`src/rtl/alu_control_mdu.sv`:
```
// alu_control_mdu: ALUOp/funct decoder plus MULT/DIV sequencer; ALU_CONTROL_ILLEGAL_EN adds illegal_funct
module alu_control_mdu #(
    parameter int CTRL_W     = 4,
    parameter int MUL_CYCLES = 4,
    parameter int DIV_CYCLES = 32,
    parameter int CNT_W      = 6
) (
    input  logic              clk,
    input  logic              rst,
    input  logic [1:0]        ALUOp,
    input  logic [5:0]        funct,
    input  logic              start,
    output logic [CTRL_W-1:0] ALUControl,
    output logic              hilo_sel,
    output logic              stall,
    output logic              mdu_busy,
    output logic              mdu_done,
    output logic              hilo_we,
    output logic [1:0]        mdu_op
`ifdef ALU_CONTROL_ILLEGAL_EN
    ,
    output logic              illegal_funct
`endif
);
    typedef enum logic [1:0] {IDLE, RUN, DONE} state_t;
    state_t           r_state, w_next;
    logic [CNT_W-1:0] r_cnt, w_cnt;
    logic [3:0]       w_code;
    logic [1:0]       r_op;
    logic             r_busy, r_done;
    logic             w_funct_op, w_mdu_req, w_hilo_rd, w_accept;
    always_comb begin
        w_code = 4'b0010;
        case (funct)
            6'h22, 6'h23: w_code = 4'b0110;
            6'h24:        w_code = 4'b0000;
            6'h25:        w_code = 4'b0001;
            6'h26:        w_code = 4'b0011;
            6'h27:        w_code = 4'b1100;
            6'h2A:        w_code = 4'b0111;
            6'h2B:        w_code = 4'b1011;
            6'h00:        w_code = 4'b1000;
            6'h02:        w_code = 4'b1001;
            6'h03:        w_code = 4'b1010;
            default:      w_code = 4'b0010;
        endcase
    end
    assign ALUControl = CTRL_W'(ALUOp == 2'b00 ? 4'b0010 :
                                ALUOp == 2'b01 ? 4'b0110 :
                                ALUOp == 2'b11 ? 4'b0001 : w_code);
    assign hilo_sel   = funct == 6'h10;
    assign w_funct_op = start & (ALUOp == 2'b10);
    assign w_mdu_req  = w_funct_op & (funct[5:2] == 4'b0110);
    assign w_hilo_rd  = w_funct_op & (funct == 6'h10 | funct == 6'h12);
    // Requests arriving while RUN are held by the main FSM and retried later
    assign stall      = (r_state == RUN) & (w_mdu_req | w_hilo_rd);
    assign w_accept   = w_mdu_req & (r_state != RUN);
    always_comb begin
        w_next = r_state;
        w_cnt  = r_cnt;
        if (w_accept) begin
            w_next = RUN;
            w_cnt  = funct[1] ? CNT_W'(DIV_CYCLES - 1) : CNT_W'(MUL_CYCLES - 1);
        end else if (r_state == RUN) begin
            w_next = (r_cnt == '0) ? DONE : RUN;
            w_cnt  = (r_cnt == '0) ? r_cnt : r_cnt - 1'b1;
        end else if (r_state == DONE) begin
            w_next = IDLE;
        end
    end
    always_ff @(posedge clk or posedge rst) begin
        if (rst) begin
            r_state <= IDLE;
            r_cnt   <= '0;
            r_busy  <= 1'b0;
            r_done  <= 1'b0;
            r_op    <= 2'b00;
        end else begin
            r_state <= w_next;
            r_cnt   <= w_cnt;
            r_busy  <= w_next == RUN;
            r_done  <= w_next == DONE;
            if (w_accept) r_op <= funct[1:0];
        end
    end
    assign mdu_busy = r_busy;
    assign mdu_done = r_done;
    assign hilo_we  = r_done;
    assign mdu_op   = r_op;
`ifdef ALU_CONTROL_ILLEGAL_EN
    logic w_known, r_illegal;
    assign w_known = funct inside {6'h20, 6'h21, 6'h22, 6'h23, 6'h24, 6'h25, 6'h26, 6'h27,
                                   6'h2A, 6'h2B, 6'h00, 6'h02, 6'h03,
                                   6'h18, 6'h19, 6'h1A, 6'h1B, 6'h10, 6'h12};
    always_ff @(posedge clk or posedge rst) begin
        if (rst) r_illegal <= 1'b0;
        else     r_illegal <= w_funct_op & ~w_known;
    end
    assign illegal_funct = r_illegal;
`endif
endmodule

```
`config.mk`:
```
export PLATFORM = asap7
export DESIGN_NAME = alu_control_mdu
export DESIGN_NICKNAME = d
export VERILOG_FILES = /design/src/rtl/alu_control_mdu.sv
export SDC_FILE = /design/constraint.sdc
export NUM_CORES = 1
export LEC_CHECK = 0
export BUFFER_PORTS_ARGS = -buffer_cell BUFx4_ASAP7_75t_R
export CORE_UTILIZATION = 55
export CORNER = TC
export DETAILED_ROUTE_END_ITERATION = 12
export GPL_TIMING_DRIVEN = 0
export PLACE_DENSITY = 0.8
export SYNTH_ARGS = -nofsm -noshare
export SYNTH_HDL_FRONTEND = slang
export SYNTH_SLANG_ARGS = --single-unit
```
`constraint.sdc`:
```
# times in ps, capacitances in fF
create_clock -name clk -period 250 [get_ports clk]
set_clock_uncertainty 10 [all_clocks]
set_input_delay 50 -clock clk [delete_from_list [all_inputs] [get_ports clk]]
set_output_delay 50 -clock clk [all_outputs]
set_load 1 [all_outputs]
```
==> impl_metrics.py, run 1 <==
metrics = {
    "run_status": {
        "outcome": "finished, violations left",
        "violations": "negative setup slack",
    },
    "synthesis": {
        "synth_seq_cells": 12,
        "synth_top_area_share_pct": 31.3,
        "netlist_area_um2": 14.5,
        "synth-async-reset-ratio_pct": 100,
        "yosys_warnings": 1,
        "synth.area.top_cells": "DFFASRHQNx1, AO31x2, INVx1",
        "synthDistinctLibCells": 27,
        "syn_inst": 115,
        "yosysTopAreaCell": "DFFASRHQNx1",
        "synth_area_per_cell_um2": 0.126,
        "synth_top_flop_cell": "DFFASRHQNx1",
        "synth_common_cells": "INVx1, DFFASRHQNx1, AND3x1",
        "ys_seq_area_share_pct": 31.3,
        "synth_most_common_cell": "INVx1",
    },
    "detailed_routing": {
        "route.detailed.drc": 0,
        "ant_nets": 0,
        "vias": 1226,
        "vias_per_cell": 6.35,
        "drt_first_pass_iters": 2,
        "wire_per_inst_um": 1.70,
        "drt_wl_total_um": 329,
        "first_iter_violations": 31,
    },
    "cts": {
        "clk_path_buf_depth": 2,
        "tritoncts": "built",
        "cts.sinks": 12,
        "cts_buffers": 3,
        "clk_latency_ps": 41,
        "h-tree-depth": 1,
        "clk_pin_slew_worst_paths_ps": 22,
        "cts-root-buf": "BUFx2",
    },
    "pwr": {
        "p_leak_nw": 15.9,
        "ir_drop_mv": 12.5,
        "powerDensity_nw_per_um2": 16300,
    },
    "critical_path": {
        "crit_path_end_kind": "output pin",
        "arrival_ps": 199,
        "cp-start-kind": "register",
        "path_class": "reg2out",
        "worst-endpoint-required_ps": 190,
        "rr_worst_depth": 4,
        "worstPathMaxFanout": 2,
    },
    "sta": {
        "layout_setup_ws_ps": -9.06,
        "finalSetupTns_ps": -11.5,
        "holdWs_ps": 25.0,
        "relSlewSlack_pct": 69.2,
        "rsz0062_at_grt": "true",
        "worst_pin_slew_ps": 98.6,
        "period_share_pct": 104,
        "slew_viol_final": 0,
        "timing.final.crit_period_ps": 259,
        "max_freq_ghz": 3.86,
        "setup_viol": 2,
        "finalHoldViolations": 0,
    },
    "final_layout": {
        "fin_util_pct": 81.8,
        "nNetsFinal": 169,
        "insertedDiodeCount": 0,
        "layout-drive-gt1-share_pct": 41.4,
        "area_delta_synth_final_pct": 39.0,
        "layout.cells.non_filler": 193,
    },
    "global_route": {
        "groute.usage.overall_pct": 7.99,
        "grt_max_degree": 13,
        "grt_pass1_wl_um": 518,
        "grt.overflow.total": 0,
        "grt_pass1_vias": 1121,
    },
    "die": {
        "num_rows": 18,
        "initial_core_util_pct": 58.9,
        "die_area_um2": 51.0,
        "die_width_um": 7.14,
        "die_h_um": 7.14,
        "core-area_um2": 24.7,
        "ioPinCount": 22,
    },
    "placed_design": {
        "post-dp-hpwl_um": 232,
        "post-place-ws_ps": -44.6,
        "numPortBuffers": 18,
        "gp_congestion": 0.534,
        "placed_cells": 180,
    },
    "run": {
        "cap_viol_max_count": 0,
    },
    "min_path": {
        "hp-class": "in2async",
    },
}
[metrics by stage]
step                total power [mW]  area (um^2)
floorplan                      0.224         15.0
global placement               0.249         17.9
detailed placement             0.254         17.9
CTS                            0.320         19.7
global route                   0.340         20.2
finish                         0.329         20.2
[repair_timing]
item                       4_1_cts  5_1_grt
pin swaps                        6        9
setup buffers                    8        1
resized for setup               22        7
setup endpoints to repair        8        6
hold buffers                     0        0
gates cloned                     0        1
[logic make-up (layout without fill, tap and decap cells)]
kind of cell              Yosys count  count (layout)  synth area share [%]
and+or+nand+nor                    50              50                  33.5
buffers and inverters              27              58                  10.7
AOI/OAI and AO/OA                  23              23                  21.9
DFF                                12              12                  31.3
xor gates and xnor gates            2               2                  2.21
other                               1              12                 0.301
[critical path, cell delays in order, from the launching register on]
cell and delay (ps):
DFFASRHQNx1 70, INVx2 15, AND2x4 21, AND4x1 31, BUFx4f 20
[worst paths after layout]
kind	from	endpoint	slack [ps]
max	r_state[0]$_DFF_PP0_	stall	-9
min	rst	hilo_we$_DFF_PP0_	25
max reg2reg	r_cnt[0]$_DFFE_PP0P_	r_cnt[1]$_DFFE_PP0P_	9
min reg2reg	mdu_op[1]$_DFFE_PP0P_	mdu_op[1]$_DFFE_PP0P_	48
max in group asynchronous	rst	r_cnt[5]$_DFFE_PP0P_	182
min in group clk	funct[0]	mdu_op[0]$_DFFE_PP0P_	42
[sequential cells by signal, summed over array words and instances, names as in the netlist]
| register | cells |
|---|---|
| r_cnt | 6 |
| r_state | 2 |
| mdu_busy | 1 |
| hilo_we | 1 |
| mdu_op | 2 |
[report_power, final]
group | total [mW] | leakage (nW) | internal, mW | switching, mW
registers | 0.107 | 2.12 | 0.0840 | 0.0232
clock network | 0.0439 | 0.443 | 0.0256 | 0.0184
logic | 0.178 | 13.3 | 0.0946 | 0.0830
[final cells by class]
cell class / instances / area [um^2]
inverter: 22 / 1.14
tap: 36 / 1.05
fill: 103 / 4.49
timing repair buffer: 28 / 3.06
buffer: 4 / 0.744
sequential: 12 / 4.55
clock buffer: 4 / 0.394
multi-input combinational: 75 / 8.72
tie: 12 / 0.525
[per-layer routing]
metal / global-route usage [%] / up-vias / wire length [um]
M1: - / 473 / -
M2: 17.5 / 662 / 121
M3: 15.6 / 77 / 161
M4: 3.80 / 14 / 33
M5: 2.37 / 0 / 13
M6: 0 / 0 / 0
M7: 0 / - / 0
[layout by cell type, fill, tap and decap left out, types with 5 or more instances in the layout]
cell and count:
OR3x1 8, AND3x1 9, NAND2x1 5, AO21x1 7
BUFx4f 5, BUFx3 8, TIEHIx1 12, DFFASRHQNx1 12
BUFx4 12, INVx1 16
Power figures use the tool's default switching activity.
==> inputs of run 2 (changes only) <==
--- a/config.mk
+++ b/config.mk
@@ -6,11 +6,11 @@
 export NUM_CORES = 1
 export LEC_CHECK = 0
 export BUFFER_PORTS_ARGS = -buffer_cell BUFx4_ASAP7_75t_R
-export CORE_UTILIZATION = 55
+export CORE_UTILIZATION = 59
 export CORNER = TC
 export DETAILED_ROUTE_END_ITERATION = 12
 export GPL_TIMING_DRIVEN = 0
-export PLACE_DENSITY = 0.8
+export PLACE_DENSITY = 0.85
 export SYNTH_ARGS = -nofsm -noshare
 export SYNTH_HDL_FRONTEND = slang
 export SYNTH_SLANG_ARGS = --single-unit
==> constraint.sdc (replaced) <==
# times in ps, capacitances in fF
create_clock -name clk -period 300 [get_ports clk]
set_clock_uncertainty 10 [all_clocks]
set_input_delay 60 -clock clk [delete_from_list [all_inputs] [get_ports clk]]
set_output_delay 60 -clock clk [all_outputs]
set_load 1 [all_outputs]
==> run 2 against run 1 <==
The run now ends clean. First-iteration DRC count grew 6.5%. Final cell count shrank 4.7%. Sequential power shrank 16%. Non-clock buffer count shrank 9. Design area shrank 9.2%. Global-route usage shrank 0.94 points. Power shrank 24%. Clock power shrank 16%. Core utilization shrank 5.1 points. Clock-buffer cell count is the same.
==> impl_metrics.py, run 2 (same netlist as run 1, synthesis figures left out) <==
metrics = {
    "detailed_routing": {
        "wire_per_inst_um": 1.42,
        "ant_nets": 0,
        "vias": 1191,
        "route.detailed.drc": 0,
        "first_iter_violations": 33,
        "vias_per_cell": 6.47,
        "drt_wl_total_um": 262,
        "drt_first_pass_iters": 2,
    },
    "placed_design": {
        "gp_congestion": 0.478,
        "place_area_um2": 17.9,
        "numPortBuffers": 18,
        "placed_cells": 180,
        "post-dp-hpwl_um": 214,
    },
    "sta": {
        "setup_viol": 0,
        "slew_viol_final": 0,
        "relSlewSlack_pct": 69.2,
        "worst_pin_slew_ps": 98.7,
        "max_freq_ghz": 3.45,
        "finalHoldViolations": 0,
        "finalSetupTns_ps": 0,
        "rsz0062_at_grt": "false",
        "period_share_pct": 96.5,
        "timing.final.crit_period_ps": 290,
    },
    "critical_path": {
        "cp-start-kind": "primary input",
        "worst-endpoint-required_ps": 230,
        "crit_path_end_kind": "output pin",
        "arrival_ps": 220,
        "path_class": "in2out",
        "worstPathMaxFanout": 12,
    },
    "final_layout": {
        "largest_reg_flops": 6,
        "insertedDiodeCount": 0,
        "final_area_um2": 18.3,
        "layout-drive-gt1-share_pct": 35.1,
        "mostFrequentLayoutCells": "INVx1, BUFx4, DFFASRHQNx1, TIEHIx1, AND3x1",
        "area_delta_synth_final_pct": 26.1,
        "nNetsFinal": 160,
        "layout.cells.non_filler": 184,
        "top_register": "r_cnt",
        "nFillCells": 145,
    },
    "die": {
        "initial_core_util_pct": 60.8,
        "ioPinCount": 22,
        "core-area_um2": 23.9,
        "num_rows": 18,
        "die_h_um": 6.96,
        "die_area_um2": 48.5,
        "die_width_um": 6.96,
    },
    "pwr": {
        "p_clk_share_pct": 14.8,
        "pwr-share-comb_pct": 49.0,
        "switching_power_mw": 0.0951,
        "ir_drop_mv": 6.83,
        "intPower_mw": 0.154,
        "swShare_pct": 38.2,
        "p_leak_nw": 13.3,
        "seqPwrFrac_pct": 36.2,
        "powerDensity_nw_per_um2": 13600,
    },
    "global_route": {
        "grt.overflow.total": 0,
        "groute.usage.overall_pct": 7.05,
        "grt.m4_usage_pct": 2.21,
        "grt_pass1_vias": 1063,
        "m2_usage_pct": 16.3,
        "grtUsagem3_pct": 13.3,
        "gr-max-usage-layer": "M2",
        "grt_max_degree": 13,
        "grt_pass1_wl_um": 456,
    },
    "run": {
        "cap_viol_max_count": 0,
    },
    "cts": {
        "cts-root-buf": "BUFx2",
        "tritoncts": "built",
        "clk_path_buf_depth": 2,
        "cts_buffers": 3,
        "h-tree-depth": 1,
        "clk_latency_ps": 41,
        "cts.sinks": 12,
        "clk_pin_slew_worst_paths_ps": 23,
    },
    "run_status": {
        "outcome": "finished clean",
    },
    "min_path": {
        "hp-class": "in2async",
    },
}
[run 2: changes by cell type in the layout (fill, tap and decap cells not counted), sizes merged]
cell  change
BUF       -9
[run 2: through the flow]
stage          hold slack, ps  total power [mW]  worst slack (ps)  utilization [%]
6_report                 34.9             0.249              10.4             76.7
5_1_grt                  36.5             0.258              3.81             76.7
4_1_cts                  34.9             0.248              6.46             76.6
3_5_place_dp             49.2             0.210             -12.4             74.9
3_3_place_gp             48.7             0.207             -10.3             74.9
2_1_floorplan            46.2             0.187              43.2                -
[run 2: area by class of cell]
cell class                 instances  area (um^2)  area share, %
buffer                             4        0.437           2.39
clock buffer                       4        0.394           2.15
inverter                          22         1.06           5.81
multi-input combinational         75         8.37           45.7
sequential                        12         4.55           24.8
tap                               36         1.05           5.73
tie                               12        0.525           2.87
timing repair buffer              19         1.92           10.5
[run 2: power by group through the flow]
stage | Clock (mW) | Sequential, mW | Combinational (mW)
2_1_floorplan | 0 | 0.0904 | 0.0962
3_3_place_gp | 0 | 0.0934 | 0.114
3_5_place_dp | 0 | 0.0940 | 0.116
4_1_cts | 0.0371 | 0.0896 | 0.122
5_1_grt | 0.0386 | 0.0917 | 0.127
6_report | 0.0367 | 0.0902 | 0.122
[run 2: worst paths after layout]
check	slack, ps	to	depth (start not counted)	startpoint
max	10	ALUControl[3]	6	funct[5]
min	35	r_cnt[5]$_DFFE_PP0P_	2	rst
max reg2reg	60	r_cnt[1]$_DFFE_PP0P_	4	r_cnt[0]$_DFFE_PP0P_
min reg2reg	48	mdu_op[1]$_DFFE_PP0P_	1	mdu_op[1]$_DFFE_PP0P_
max in group asynchronous	222	r_cnt[4]$_DFFE_PP0P_	2	rst
min in group clk	48	mdu_op[1]$_DFFE_PP0P_	1	mdu_op[1]$_DFFE_PP0P_
[run 2: critical path, cell delays in order]
cell and delay, ps:
BUFx4 30, OR3x1 38, NOR2x1 20, AO21x1 20
AND3x1 24, BUFx4 24
[run 2: layer usage]
layer  vias to the layer above  routed length (um)
M1                         455                   -
M2                         629                  93
M3                          96                 127
M4                          11                  31
M5                           0                  10
M6                           0                   0
M7                           -                   0
[run 2: what timing repair did]
item,in CTS,in global routing
endpoints found under the setup margin,4,1
gates resized for setup,0,1
pin swaps,0,0
hold buffers,0,0
setup buffers,1,0
==> inputs of run 3 (changes only) <==
==> constraint.sdc (replaced) <==
# times in ps, capacitances in fF
create_clock -name clk -period 335 [get_ports clk]
set_clock_uncertainty 10 [all_clocks]
set_input_delay 67 -clock clk [delete_from_list [all_inputs] [get_ports clk]]
set_output_delay 67 -clock clk [all_outputs]
set_load 1 [all_outputs]
==> run 3 against run 2 <==
Worst setup slack got worse by 3.1 ps. Combinational power is 9.8% lower. Largest power group unchanged. Largest cell class unchanged. Sequential power decreased by 8.9%.
==> impl_metrics.py, run 3 (same netlist as run 1, synthesis figures left out) <==
metrics = {
    "final_layout": {
        "layout_commonest_cell": "INVx1",
        "insertedDiodeCount": 0,
        "nFillCells": 147,
        "nNetsFinal": 162,
        "fin_util_pct": 77.3,
        "final_area_um2": 18.5,
        "area_delta_synth_final_pct": 27.1,
        "largest_reg_flops": 6,
        "mostFrequentLayoutCells": "INVx1, BUFx4, DFFASRHQNx1, TIEHIx1, AND3x1",
        "seqCellArea_um2": 4.55,
        "multi_input_area_um2": 8.37,
        "top_register": "r_cnt",
        "layout.cells.non_filler": 186,
        "layout-drive-gt1-share_pct": 35.3,
    },
    "die": {
        "die_area_um2": 48.5,
        "ioPinCount": 22,
        "core-area_um2": 23.9,
        "initial_core_util_pct": 60.8,
        "num_rows": 18,
        "die_h_um": 6.96,
        "die_width_um": 6.96,
    },
    "pwr": {
        "ir_drop_mv": 6.31,
        "seqPwrFrac_pct": 36.4,
        "power_mw": 0.226,
        "p_clk_share_pct": 14.8,
        "powerDensity_nw_per_um2": 12200,
        "pwr-share-comb_pct": 48.8,
        "switching_power_mw": 0.0859,
        "swShare_pct": 38.1,
        "p_leak_nw": 13.5,
        "intPower_mw": 0.140,
    },
    "placed_design": {
        "gp_congestion": 0.478,
        "placed_cells": 180,
        "post-dp-hpwl_um": 214,
        "post-place-ws_ps": 8.60,
        "numPortBuffers": 18,
        "place_area_um2": 17.9,
    },
    "cts": {
        "postCtsSetupBuffers": 0,
        "h-tree-depth": 1,
        "cts-root-buf": "BUFx2",
        "tritoncts": "built",
        "clk_path_buf_depth": 2,
        "cts_buffers": 3,
        "clk_latency_ps": 42,
        "clk_pin_slew_worst_paths_ps": 24,
        "hold_buffers": 0,
        "cts.repair.resized": 0,
        "cts.sinks": 12,
    },
    "critical_path": {
        "cp_slowest_cell": "OR3x1",
        "rr_worst_depth": 4,
        "cp-start-kind": "primary input",
        "crit_path_end_kind": "output pin",
        "worst-endpoint-required_ps": 258,
        "worstPathMaxFanout": 10,
        "cpPeakStageDelay_ps": 39,
        "worst-path-buf-inv": 3,
        "path_class": "in2out",
        "worst-path-stages": 7,
        "path_delay_family": "simple AND/OR/NAND/NOR gates",
        "arrival_ps": 251,
        "cp_common_cell": "BUFx4",
        "path_cells": "BUFx4, BUFx2, OR3x1, NOR2x1, AO21x1, AND3x1, BUFx4",
    },
    "sta": {
        "finalSetupTns_ps": 0,
        "max_freq_ghz": 3.05,
        "timing.final.crit_period_ps": 328,
        "period_share_pct": 97.8,
        "relSlewSlack_pct": 69.1,
        "layout_setup_ws_ps": 7.35,
        "setup_viol": 0,
        "rsz0062_at_grt": "false",
        "finalHoldViolations": 0,
        "slew_viol_final": 0,
        "worst_pin_slew_ps": 99.0,
        "holdWs_ps": 41.5,
    },
    "global_route": {
        "groute.usage.overall_pct": 6.96,
        "grt_pass1_vias": 1065,
        "grt_pass1_wl_um": 452,
        "grt_max_degree": 13,
        "grt.overflow.total": 0,
    },
    "detailed_routing": {
        "vias_per_cell": 6.32,
        "ant_nets": 0,
        "first_iter_violations": 23,
        "drt_first_pass_iters": 3,
        "wire_per_inst_um": 1.43,
        "route.detailed.drc": 0,
        "vias": 1176,
        "drt_wl_total_um": 266,
    },
    "run_status": {
        "outcome": "finished clean",
    },
    "run": {
        "cap_viol_max_count": 0,
    },
    "min_path": {
        "hp-class": "in2async",
    },
}
==> run 3: cell types whose count changed in the layout (fill, tap and decap cells not counted) <==
cell / previous run / this run
INVx2: 3 / 2
BUFx2: 5 / 6
INVx1: 18 / 19
BUFx3: 1 / 2
==> run 3: area by class of cell <==
class | instances | share of cell area, %
Multi-Input combinational cell | 75 | 45.3
Sequential cell | 12 | 24.6
Tap cell | 36 | 5.69
Inverter | 22 | 5.69
Tie cell | 12 | 2.84
Buffer | 5 | 2.76
Timing Repair Buffer | 20 | 10.9
Clock buffer | 4 | 2.13
==> run 3: path summary, 6_finish.rpt <==
check | start | end | slack (ps)
setup / recovery | funct[5] | ALUControl[3] | 7
hold / removal | rst | r_cnt[5]$_DFFE_PP0P_ | 41
setup reg to reg | r_state[0]$_DFF_PP0_ | r_cnt[5]$_DFFE_PP0P_ | 92
hold reg to reg | mdu_op[1]$_DFFE_PP0P_ | mdu_op[1]$_DFFE_PP0P_ | 48
max in group asynchronous | rst | r_cnt[4]$_DFFE_PP0P_ | 251
min in group clk | mdu_op[1]$_DFFE_PP0P_ | mdu_op[1]$_DFFE_PP0P_ | 48
==> run 3: layer usage <==
metal | vias to the layer above | GRT usage, % | wire length [um]
M1 | 459 | - | -
M2 | 638 | 15.9 | 100
M3 | 68 | 13.3 | 131
M6 | 0 | 0 | 0
M7 | - | 0 | 0
M5 | 0 | 2.78 | 10
M4 | 11 | 2.30 | 23
==> run 3: power by group through the flow <==
| stage | Combinational, mW | Clock, mW | Sequential, mW |
|---|---|---|---|
| global placement | 0.102 | 0 | 0.0836 |
| finish | 0.110 | 0.0333 | 0.0822 |
| floorplan | 0.0861 | 0 | 0.0809 |
| detailed placement | 0.103 | 0 | 0.0842 |
| global route | 0.115 | 0.0346 | 0.0836 |
| CTS | 0.104 | 0.0332 | 0.0829 |
